$ cat src/rtl/iram_pkg.sv
// Shared constants and FSM encoding for the iram boot loader and the iram itself.
package iram_pkg;

  localparam int unsigned IRAM_DEPTH = 8192;
  localparam logic [7:0]  FRAME_START = 8'hA5;

  typedef enum logic [2:0] {
    S_IDLE    = 3'd0,
    S_LEN0    = 3'd1,
    S_LEN1    = 3'd2,
    S_DATA    = 3'd3,
    S_CSUM    = 3'd4,
    S_RELEASE = 3'd5
  } state_t;

endpackage

$ cat src/rtl/iram_loader.sv
// Boot-time iram loader: parses a framed byte stream, writes little-endian words
// to sequential iram word addresses and holds the core until a verified image lands.
module iram_loader
  import iram_pkg::*;
#(
  parameter int unsigned DEPTH          = IRAM_DEPTH,
  parameter int unsigned TIMEOUT        = 1_000_000,
  parameter int unsigned RELEASE_CYCLES = 16
) (
  input  logic        clk,
  input  logic        rst,
  input  logic [7:0]  rx_data,
  input  logic        rx_valid,
  output logic        rx_ready,
  output logic        iram_we,
  output logic [31:0] iram_waddr,
  output logic [31:0] iram_wdata,
  output logic        core_hold,
  output logic        load_done,
  output logic        load_err
);

  localparam int unsigned TMO_W = $clog2(TIMEOUT + 1);
  localparam int unsigned REL_W = $clog2(RELEASE_CYCLES + 1);

  state_t             r_state,    w_state_nxt;
  logic               r_rx_ready, w_rx_ready_nxt;
  logic               r_we,       w_we_nxt;
  logic [31:0]        r_waddr,    w_waddr_nxt;
  logic [31:0]        r_wdata,    w_wdata_nxt;
  logic               r_hold,     w_hold_nxt;
  logic               r_done,     w_done_nxt;
  logic               r_err,      w_err_nxt;
  logic [15:0]        r_count,    w_count_nxt;
  logic [1:0]         r_lane,     w_lane_nxt;
  logic [23:0]        r_buf,      w_buf_nxt;
  logic [7:0]         r_csum,     w_csum_nxt;
  logic [TMO_W-1:0]   r_tmo,      w_tmo_nxt;
  logic [REL_W-1:0]   r_rel,      w_rel_nxt;

  logic               w_xfer;
  logic               w_active;
  logic [15:0]        w_len;

  assign w_xfer   = rx_valid && r_rx_ready;
  assign w_active = (r_state == S_LEN0) || (r_state == S_LEN1) ||
                    (r_state == S_DATA) || (r_state == S_CSUM);
  assign w_len    = {rx_data, r_count[7:0]};

  // Next-state and next-register logic for the frame parser and write port.
  always_comb begin
    w_state_nxt = r_state;
    w_we_nxt    = 1'b0;
    w_waddr_nxt = r_waddr;
    w_wdata_nxt = r_wdata;
    w_hold_nxt  = r_hold;
    w_done_nxt  = 1'b0;
    w_err_nxt   = r_err;
    w_count_nxt = r_count;
    w_lane_nxt  = r_lane;
    w_buf_nxt   = r_buf;
    w_csum_nxt  = r_csum;
    w_tmo_nxt   = r_tmo;
    w_rel_nxt   = r_rel;

    // Address advances once the write cycle has been presented.
    if (r_we) w_waddr_nxt = r_waddr + 32'd1;

    if (w_active) begin
      if (w_xfer)                       w_tmo_nxt = '0;
      else if (r_tmo != TMO_W'(TIMEOUT)) w_tmo_nxt = r_tmo + TMO_W'(1);
    end

    unique case (r_state)
      S_IDLE: begin
        if (w_xfer && (rx_data == FRAME_START)) begin
          w_state_nxt = S_LEN0;
          w_err_nxt   = 1'b0;
          w_hold_nxt  = 1'b1;
          w_waddr_nxt = '0;
          w_lane_nxt  = '0;
          w_csum_nxt  = '0;
          w_tmo_nxt   = '0;
        end
      end
      S_LEN0: begin
        if (w_xfer) begin
          w_count_nxt = {8'd0, rx_data};
          w_state_nxt = S_LEN1;
        end
      end
      S_LEN1: begin
        if (w_xfer) begin
          if ((w_len == 16'd0) || ({16'd0, w_len} > 32'(DEPTH))) begin
            w_err_nxt   = 1'b1;
            w_state_nxt = S_IDLE;
          end else begin
            w_count_nxt = w_len;
            w_state_nxt = S_DATA;
          end
        end
      end
      S_DATA: begin
        if (w_xfer) begin
          w_csum_nxt = r_csum + rx_data;
          w_lane_nxt = r_lane + 2'd1;
          unique case (r_lane)
            2'd0: w_buf_nxt[7:0]   = rx_data;
            2'd1: w_buf_nxt[15:8]  = rx_data;
            2'd2: w_buf_nxt[23:16] = rx_data;
            2'd3: begin
              w_we_nxt    = 1'b1;
              w_wdata_nxt = {rx_data, r_buf};
              if ((r_waddr + 32'd1) == {16'd0, r_count}) w_state_nxt = S_CSUM;
            end
          endcase
        end
      end
      S_CSUM: begin
        if (w_xfer) begin
          if (rx_data == r_csum) begin
            w_state_nxt = S_RELEASE;
            w_rel_nxt   = '0;
          end else begin
            w_err_nxt   = 1'b1;
            w_state_nxt = S_IDLE;
          end
        end
      end
      S_RELEASE: begin
        if (r_rel == REL_W'(RELEASE_CYCLES - 1)) begin
          w_state_nxt = S_IDLE;
          w_hold_nxt  = 1'b0;
          w_done_nxt  = 1'b1;
        end else begin
          w_rel_nxt = r_rel + REL_W'(1);
        end
      end
      default: w_state_nxt = S_IDLE;
    endcase

    // Inter-byte gap expired: abort but keep the core held.
    if (w_active && !w_xfer && (r_tmo == TMO_W'(TIMEOUT))) begin
      w_state_nxt = S_IDLE;
      w_err_nxt   = 1'b1;
    end

    w_rx_ready_nxt = (w_state_nxt != S_RELEASE);
  end

  // State and datapath registers with synchronous reset.
  always_ff @(posedge clk) begin
    if (rst) begin
      r_state    <= S_IDLE;
      r_rx_ready <= 1'b1;
      r_we       <= 1'b0;
      r_waddr    <= '0;
      r_wdata    <= '0;
      r_hold     <= 1'b0;
      r_done     <= 1'b0;
      r_err      <= 1'b0;
      r_count    <= '0;
      r_lane     <= '0;
      r_buf      <= '0;
      r_csum     <= '0;
      r_tmo      <= '0;
      r_rel      <= '0;
    end else begin
      r_state    <= w_state_nxt;
      r_rx_ready <= w_rx_ready_nxt;
      r_we       <= w_we_nxt;
      r_waddr    <= w_waddr_nxt;
      r_wdata    <= w_wdata_nxt;
      r_hold     <= w_hold_nxt;
      r_done     <= w_done_nxt;
      r_err      <= w_err_nxt;
      r_count    <= w_count_nxt;
      r_lane     <= w_lane_nxt;
      r_buf      <= w_buf_nxt;
      r_csum     <= w_csum_nxt;
      r_tmo      <= w_tmo_nxt;
      r_rel      <= w_rel_nxt;
    end
  end

  assign rx_ready   = r_rx_ready;
  assign iram_we    = r_we;
  assign iram_waddr = r_waddr;
  assign iram_wdata = r_wdata;
  assign core_hold  = r_hold;
  assign load_done  = r_done;
  assign load_err   = r_err;

endmodule
$ cat config.mk
export PLATFORM = ihp-sg13g2
export DESIGN_NAME = iram_loader
export DESIGN_NICKNAME = d
export VERILOG_FILES = /design/src/rtl/iram_pkg.sv /design/src/rtl/iram_loader.sv
export SDC_FILE = /design/constraint.sdc
export NUM_CORES = 1
export LEC_CHECK = 0
export ABC_AREA = 1
export BUFFER_PORTS_ARGS = -buffer_cell sg13g2_buf_4
export CAP_MARGIN = 5
export CORE_MARGIN = 22
export CORE_UTILIZATION = 50
export DETAILED_ROUTE_END_ITERATION = 16
export GPL_TIMING_DRIVEN = 0
export PLACE_DENSITY = 0.76
export SLEW_MARGIN = 20
export SYNTH_ARGS = -nofsm -noshare
export SYNTH_HDL_FRONTEND = slang
export SYNTH_SLANG_ARGS = --single-unit
$ cat constraint.sdc
create_clock -name clk -period 2.8 [get_ports clk]
set_clock_uncertainty 0.2 [all_clocks]
set_input_delay 0 -clock clk [delete_from_list [all_inputs] [get_ports clk]]
set_output_delay 0 -clock clk [all_outputs]
set_load 0.1 [all_outputs]
==> flow_summary.toml, run 1 <==
[synthesis]
yosysWarnings = 1
synth-seq-cells = 147
postSynth.topFlopCell = "dfrbpq_1"
netlist.area_leader.share_pct = 54.0
synth.distinct_cells = 26
synth_top_cell_by_area = "dfrbpq_1"
synth.cell_area_sq_um = 13300
syn-instance-count = 855
synth_common_cells = "147 x dfrbpq_1, 134 x a21oi_1, 115 x inv_1, 92 x o21ai_1, 65 x nor2_1"
synth_area_leaders = "dfrbpq_1 54%, a21oi_1 9.1%, o21ai_1 6.3%, inv_1 4.7%, xnor2_1 3.6%"
yosysSeqAreaShare_pct = 54.0
synth_most_common_cell = "dfrbpq_1"
synth_area_per_cell_sq_um = 15.6

[critical_path]
regToRegSetupSlack_ps = -50
cp_top_family = "simple AND/OR/NAND/NOR gates"
crit_top_cell = "nor3_2"
path_buf_inv = 5
reg2reg_to = "r_state[1]"
critPathKind = "reg2reg"
reg2reg_depth = 22
cpMaxStageDelayCell = "dfrbpq_2"
start_kind = "flip-flop"
worstPathRequired_ps = 2840
crit_arrival_ps = 2900
critPathMaxStageDelay_ps = 190
crit_chain = "inv_2 > nor3_2 > nand4_1 > buf_4 > nor3_2 > nand4_1 > nor3_2 > nand4_1 > buf_2 > nor3_2 > nand4_1 > nor3_2 > nand3_1 > buf_4 > nor3_2 > nand3_1 > xnor2_1 > nor2_2 > buf_1 > nand3_1 > nand2_2 > a21oi_2"
crit_path_max_fanout = 4
r2r_start = "iram_waddr[2]"
end_kind = "flip-flop"

[die]
rows = 43
core_area_sq_um = 26500
dieArea_sq_um = 43000
tapCellCount = 0
pin_count = 80
start_util_pct = 50.3
die_h_microns = 207
dieWidth_microns = 207

[routing]
vias = 6565
drt_iter0_drc = 344
wl_per_cell_microns = 22.7
metal3_wirelength_mm = 11.7
wl_metal2_mm = 14.7
ant_nets = 0
firstDrtPassIters = 4
drc = 0
viasPerCell = 5.43
routed_wl_mm = 27.5
wl_metal4_mm = 1.06

[power]
seq_power_share_pct = 52.6
total_power_mw = 5.41
power_leakage_nw = 659
p_int_mw = 4.58
p_clk_share_pct = 45.3
vdd_drop_max_v = 0.00559
p_per_area_nw_per_um2 = 305
p_switching_mw = 0.828
switching_share_pct = 15.3
pwr-share-comb_pct = 2.1

[timing]
setup_viol = 3
max_slew.worst_pin.slew_ps = 480
setup-tns-final_ps = -153
post-route-min-period_ps = 2850
drv_fanout = 1
fmax_mhz = 350
rsz0062_at_grt = "yes"
drv_slew = 0
post-route-period-util_pct = 102
whs_ps = 71.1
hold_viol_final = 0
slew_headroom_pct = 80.9
finalWorstSetupSlack_ps = -54.9

[global_routing]
grt_overflow_total = 0
antenna_found_initial = 0
grt_usage_pct = 8.63
grt_start_max_net_pins = 17
grt_pass1_vias = 6846
grt_first_pass_wirelength_mm = 43.1

[status]
status = "finished with violations"
violations = "max-fanout violations, negative setup slack"

[layout]
fin_util_pct = 66.7
n_antenna_cell = 0
area.growth.synth_to_final_pct = 32.7
drive_above_1_share_pct = 12.2
fill_cells = 1337
nNetsFinal = 1209
postLayoutCellArea_sq_um = 17700

[clocking]
cts_tree = "built"
cts_root_buf = "buf_8"
clock_path_buffers = 3
clk_latency_ps = 370
h-tree-depth = 5
cts.reportedPaths.clkPinSlew_ps = 30
clock_sinks = 147
cts_made_buffers = 49

[hold_path]
min_path_cells = 4
hold_class = "in2reg"
min-delay-start = "rst"
hold_path_end = "r_lane[1]"

[place]
gp_congestion = 0.494
port_buffers = 71
dpl-instance-area_sq_um = 15700
dp_hpwl_mm = 20.5

[flow_run]
drv_cap = 0
## routing by layer
metal	share of wire, %	up-vias	global-route usage [%]
Metal5	0.076	-	0
Metal4	3.9	8	0.523
Metal3	43	156	13.5
Metal2	54	2894	21.5
Metal1	-	3507	-
## worst reg2reg max path, stage delays in order (launching register included)
cell and delay [ps]:
dfrbpq_2 190, inv_2 40, nor3_2 120, nand4_1 110, buf_4 110, nor3_2 100
nand4_1 170, nor3_2 130, nand4_1 110, buf_2 110, nor3_2 80, nand4_1 150
nor3_2 110, nand3_1 90, buf_4 100, nor3_2 130, nand3_1 120, xnor2_1 150
nor2_2 90, buf_1 80, nand3_1 80, nand2_2 90, a21oi_2 70
## worst max path at each step
stage / from / endpoint / slack (ps) / depth (start not counted)
2_1_floorplan: iram_waddr[0] / r_state[0] / -510 / 20
5_1_grt: rx_ready / r_state[2] / -320 / 21
3_3_place_gp: iram_waddr[0] / r_state[2] / -760 / 20
6_report: iram_waddr[2] / r_state[1] / -50 / 22
3_5_place_dp: iram_waddr[0] / r_state[2] / -910 / 20
4_1_cts: iram_waddr[1] / r_state[2] / -240 / 20
## per-stage QoR
stage	setup slack [ps]	std cells
after global routing	-319	1209
after detailed placement	-913	1113
final	-54.9	1209
after CTS	-241	1215
after floorplan	-512	1001
after global placement	-764	1072
## placed cells by master, fill, tap and decap left out, drive strengths merged, types with 12 or more instances in the layout
| master | synthesis | layout |
|---|---|---|
| nand2b | 15 | 15 |
| nand2 | 65 | 65 |
| nor4 | 14 | 14 |
| tiehi | 1 | 147 |
| o21ai | 92 | 92 |
| dlygate4sd3 | 0 | 12 |
| xnor2 | 33 | 33 |
| inv | 115 | 128 |
| xor2 | 19 | 19 |
| nor2 | 66 | 66 |
| nand3 | 35 | 35 |
| nor3 | 43 | 43 |
| a21oi | 134 | 134 |
| dfrbpq | 147 | 147 |
| buf | 45 | 228 |
## kinds of logic after synthesis
kind of cell	after synthesis	synth area share (%)
and+or+nand+nor	266	17.3
AOI/OAI and AO/OA	229	15.6
buffers and inverters	160	7.32
DFF	147	54.0
xor gates and xnor gates	52	5.66
other	1	0.0544
## layout make-up
class | count | area, sq um | area share (%)
inverter | 115 | 630 | 3.56
clock inverter | 13 | 70.8 | 0.400
buffer | 44 | 327 | 1.85
timing repair buffer | 147 | 1700 | 9.63
sequential | 147 | 7210 | 40.7
multi-input combinational | 547 | 5190 | 29.3
clock buffer | 49 | 1500 | 8.50
tie | 147 | 1070 | 6.03
## what timing repair did
| item | CTS | global route |
|---|---|---|
| setup endpoints to repair | 12 | 9 |
| pin swaps | 17 | 25 |
| setup buffers | 30 | 4 |
| endpoints found under the hold margin | 70 | 0 |
| resized for setup | 5 | 6 |
| hold buffers | 12 | 0 |
## power groups by stage
stage	Clock, mW	Sequential, mW	Combinational, mW
after global routing	2.57	2.84	0.126
after floorplan	0	2.87	0.0636
after global placement	0	2.87	0.0877
after detailed placement	0	2.87	0.0960
after CTS	2.47	2.84	0.108
final	2.45	2.84	0.113
## sequential cells by signal (all words and copies together) (netlist names), 2 cells and up
signal,count
r_state,3
r_tmo,20
iram_wdata,32
r_lane,2
r_count,16
r_buf,24
iram_waddr,32
r_rel,5
r_csum,8
(Power assumes the default switching activity.)
==> run 2, diff against run 1 <==
MAX_ROUTING_LAYER = Metal4   (was unset)
==> run 2 against run 1 <==
Net effect:
- the flow still finishes with violations (max-fanout violations, negative setup slack)
- design area is the same
- first-iteration DRC count grew 5.5%
- largest cell class unchanged
- combinational power is essentially flat
- total power is essentially flat
- clock-buffer cell count is the same
- highest routed layer is now Metal4
==> flow_summary.toml, run 2 (synthesis gave the netlist of run 1 again) <==
[global_routing]
use_metal4_pct = 0.523
antenna_found_initial = 0
grt_usage_pct = 12.0
grt_first_pass_wirelength_mm = 43.3
use_metal2_pct = 21.5
top_usage_layer = "Metal2"
grt_util_metal3_pct = 13.5
grt_start_max_net_pins = 17
grt_overflow_total = 0
grt_pass1_vias = 6891

[power]
p_per_area_nw_per_um2 = 306
total_power_mw = 5.41
power_leakage_nw = 659
vdd_drop_max_v = 0.00556

[clocking]
clock_sinks = 147
clock_path_buffers = 3
cts_root_buf = "buf_8"
cts_made_buffers = 49
cts_tree = "built"
cts.reportedPaths.clkPinSlew_ps = 20
clk_latency_ps = 370
h-tree-depth = 5

[layout]
n_antenna_cell = 0
fill_cells = 1337
fin_util_pct = 66.7
final_cell_mix = "147 x tiehi, 143 x dfrbpq_1, 132 x a21oi_1, 126 x inv_1, 103 x buf_1"
drive_above_1_share_pct = 12.2
nNetsFinal = 1209
area.growth.synth_to_final_pct = 32.7
final_common_cell = "tiehi"

[routing]
routed_wl_mm = 27.5
firstDrtPassIters = 4
ant_nets = 0
drc = 0
viasPerCell = 5.43
vias = 6569
wl_per_cell_microns = 22.7
drt_iter0_drc = 363

[die]
die_h_microns = 207
start_util_pct = 50.3
tapCellCount = 0
rows = 43
dieArea_sq_um = 43000
pin_count = 80
core_area_sq_um = 26500
dieWidth_microns = 207

[timing]
rsz0062_at_grt = "yes"
drv_fanout = 1
finalWorstSetupSlack_ps = -54.7
post-route-min-period_ps = 2850
fmax_mhz = 350
hold_viol_final = 0
max_slew.worst_pin.slew_ps = 476
setup_viol = 3
slew_headroom_pct = 81.0
post-route-period-util_pct = 102
drv_slew = 0

[critical_path]
end_kind = "flip-flop"
worstPathRequired_ps = 2840
start_kind = "flip-flop"
crit_path_max_fanout = 4
critPathKind = "reg2reg"
crit_arrival_ps = 2890

[place]
port_buffers = 71
dp_hpwl_mm = 20.5
gp_congestion = 0.609

[status]
violations = "max-fanout violations, negative setup slack"
status = "finished with violations"

[flow_run]
drv_cap = 0

[hold_path]
hold_class = "in2reg"
-- run 2: cell counts in the layout (fill, tap and decap cells not counted) --
No cell type changed its count.
-- run 2: path summary, 6_finish.rpt --
kind / from / endpoint / slack, ps / depth (start not counted)
max reg2reg: iram_waddr[2] / r_state[0] / -50 / 22
min reg2reg: iram_wdata[0] / iram_wdata[0] / 90 / 2
max: iram_waddr[2] / r_state[0] / -50 / 22
min: rst / r_rel[1] / 70 / 5
-- run 2: through the flow --
step	area [sq um]	setup WS, ps	TNS, ps	std cells	hold slack, ps
3_5_place_dp	15700	-913	-5840	1113	44.9
2_1_floorplan	14400	-512	-3210	1001	-42.5
5_1_grt	17700	-319	-1120	1209	68.2
6_report	17700	-54.7	-154	1209	70.7
4_1_cts	17700	-241	-849	1215	49.7
3_3_place_gp	15400	-764	-4250	1072	75.0
-- run 2: layer usage --
| metal | vias up | routed length, microns |
|---|---|---|
| Metal5 | - | 0 |
| Metal4 | 0 | 1190 |
| Metal3 | 166 | 11800 |
| Metal2 | 2896 | 14500 |
| Metal1 | 3507 | - |
-- run 2: repair_timing --
item / 4_1_cts / 5_1_grt
pin swaps: 17 / 25
setup buffers: 30 / 4
gates resized for setup: 5 / 6
hold endpoints to repair: 70 / 0
setup endpoints to repair: 12 / 9
hold buffers: 12 / 0
-- run 2: worst max-delay path: stages, from the launching register on --
cell	delay [ps]
dfrbpq_2	190
inv_2	40
nor3_2	110
nand4_1	110
buf_4	110
nor3_2	100
nand4_1	160
nor3_2	130
nand4_1	110
buf_2	110
nor3_2	80
nand4_1	150
nor3_2	110
nand3_1	90
buf_4	100
nor3_2	140
nand3_1	120
xnor2_1	150
nor2_2	90
buf_1	80
nand3_1	80
nand2_2	90
a21oi_2	70
-- run 2: area by class of cell --
class	instances	area, sq um	area share, %
clock inverter	13	70.8	0.400
sequential	147	7210	40.7
inverter	115	630	3.56
buffer	44	327	1.85
tie	147	1070	6.03
timing repair buffer	147	1700	9.63
multi-input combinational	547	5190	29.3
clock buffer	49	1500	8.50
-- run 2: where the power goes --
group          switching [mW]  internal (mW)
Clock                   0.746           1.71
Sequential           0.000145           2.84
Combinational          0.0838         0.0284
==> run 3, diff against run 2 <==
CORE_UTILIZATION = 45   (was 50)
CTS_CLUSTER_DIAMETER = 80   (was unset)
GPL_ROUTABILITY_DRIVEN = 0   (was unset)
PLACE_DENSITY = 0.7   (was 0.76)
==> run 3 against run 2 <==
Net effect:
- the flow still finishes with violations (max-fanout violations, negative setup slack)
- total power increased by 0.34%
- global-route usage decreased by 1.1 points
- clock power about the same
- first-iteration DRC count decreased by 20%
- largest cell class unchanged
- largest power group unchanged
- highest routed layer unchanged
==> flow_summary.toml, run 3 (synthesis gave the netlist of run 1 again) <==
[timing]
drv_slew = 0
setup-tns-final_ps = -43.0
hold_viol_final = 0
post-route-period-util_pct = 101
finalWorstSetupSlack_ps = -21.6
post-route-min-period_ps = 2820
max_slew.worst_pin.slew_ps = 504
fmax_mhz = 354
drv_fanout = 1
setup_viol = 2
rsz0062_at_grt = "yes"
slew_headroom_pct = 79.9

[clocking]
clock_sinks = 147
cts.reportedPaths.clkPinSlew_ps = 30
h-tree-depth = 5
clock_path_buffers = 3
clk_latency_ps = 380
cts_root_buf = "buf_8"
cts_tree = "built"
cts_made_buffers = 49

[layout]
final_common_cell = "tiehi"
nNetsFinal = 1213
drive_above_1_share_pct = 12.3
final_cell_mix = "147 x tiehi, 143 x dfrbpq_1, 132 x a21oi_1, 126 x inv_1, 105 x buf_1"
fin_cells = 1213
n_antenna_cell = 0
area.growth.synth_to_final_pct = 33.1

[power]
vdd_drop_max_v = 0.00742
p_int_mw = 4.58
pwr-share-comb_pct = 2.1
power_leakage_nw = 823
p_clk_share_pct = 45.5
p_switching_mw = 0.846
seq_power_share_pct = 52.4
switching_share_pct = 15.6
p_per_area_nw_per_um2 = 306

[global_routing]
antenna_found_initial = 0
grt_overflow_total = 0
grt_usage_pct = 10.9
top_usage_layer = "Metal2"
grt_start_max_net_pins = 17
grt_util_metal3_pct = 12.5
use_metal4_pct = 0.300
use_metal2_pct = 19.4
grt_pass1_vias = 6784
grt_first_pass_wirelength_mm = 43.1

[status]
status = "finished with violations"
violations = "max-fanout violations, negative setup slack"

[flow_run]
drv_cap = 0

[die]
rows = 45
core_area_sq_um = 29200
pin_count = 80
dieArea_sq_um = 46700
start_util_pct = 45.6
dieWidth_microns = 216
tapCellCount = 0
die_h_microns = 216

[routing]
wl_per_cell_microns = 22.5
ant_nets = 0
drc = 0
drt_iter0_drc = 291
firstDrtPassIters = 4
routed_wl_mm = 27.3
viasPerCell = 5.43
vias = 6588

[critical_path]
reg2reg_to = "r_state[0]"
critPathKind = "reg2reg"
regToRegSetupSlack_ps = -20
crit_path_start = "iram_waddr[0]"
r2r_start = "iram_waddr[0]"
worstSetupEndpoint = "r_state[0]"
start_kind = "flip-flop"
end_kind = "flip-flop"
worstPathRequired_ps = 2850
crit_path_max_fanout = 4
reg2reg_depth = 21
crit_arrival_ps = 2870

[hold_path]
hold_class = "in2reg"

[place]
dp.cells = 1113
dp_hpwl_mm = 20.1
port_buffers = 71
run 3: cell count changes in the layout (fill, tap and decap cells not counted), sizes merged:
cell | previous run | this run
buf | 228 | 230
dlygate4sd3 | 12 | 14
run 3: per-stage QoR:
step	total power [mW]	hold slack, ps	setup slack, ps	instance area, sq um	util [%]
floorplan	2.93	-42.5	-512	14400	-
global placement	2.96	74.7	-768	15400	52.8
detailed placement	2.96	74.9	-838	15700	53.8
CTS	5.44	59.4	-189	17700	60.6
global route	5.56	64.0	-317	17800	60.7
finish	5.43	71.6	-21.6	17800	60.7
run 3: final cells by class:
class / instances / area (sq um)
repair buffers: 151 / 1760
inverters: 115 / 630
flip-flops and latches: 147 / 7210
tie cells: 147 / 1070
plain buffers: 44 / 327
clock inverters: 13 / 70.8
fillers: 1550 / 11500
multi-input cells: 547 / 5190
clock buffers: 49 / 1500
run 3: power groups by stage:
stage | sequential, mW | clock [mW] | combinational, mW
3_5_place_dp | 2.87 | 0 | 0.0968
6_report | 2.84 | 2.47 | 0.114
3_3_place_gp | 2.87 | 0 | 0.0885
4_1_cts | 2.84 | 2.49 | 0.109
5_1_grt | 2.84 | 2.59 | 0.128
2_1_floorplan | 2.87 | 0 | 0.0636
run 3: what timing repair did:
| item | CTS | global route |
|---|---|---|
| setup buffers | 25 | 5 |
| hold buffers | 14 | 0 |
| endpoints found under the hold margin | 71 | 0 |
| resized for setup | 4 | 10 |
| cloned | 0 | 0 |
| pin swaps | 15 | 22 |
| setup endpoints to repair | 10 | 9 |
run 3: metal layers:
| layer | share of wire (%) | routed length (microns) |
|---|---|---|
| Metal3 | 44 | 12100 |
| Metal5 | 0 | 0 |
| Metal4 | 3.4 | 930 |
| Metal2 | 52 | 14300 |
run 3: worst min-delay path by stage:
stage                     from        to  slack [ps]  cells past startpoint
detailed placement         rst  r_rel[1]          70                      4
floorplan                  rst  r_rel[1]         -40                      3
global route               rst  r_rel[1]          60                      5
finish                     rst  r_rel[1]          70                      5
CTS                 rx_data[0]  r_buf[8]          60                      4
global placement           rst  r_rel[1]          70                      4
run 3: critical path, cell delays in order (launching register included):
cell	delay [ps]
dfrbpq_2	190
nand2_2	60
nor3_2	90
nand4_1	110
buf_4	110
nor3_2	90
nand4_1	160
nor3_2	120
nand4_1	150
nor3_2	130
nand4_1	160
nor3_2	110
nand3_1	100
buf_4	110
nor3_2	130
nand3_1	120
xnor2_1	140
nor2_2	80
buf_1	80
nand3_1	110
nand2_2	90
a21oi_2	60
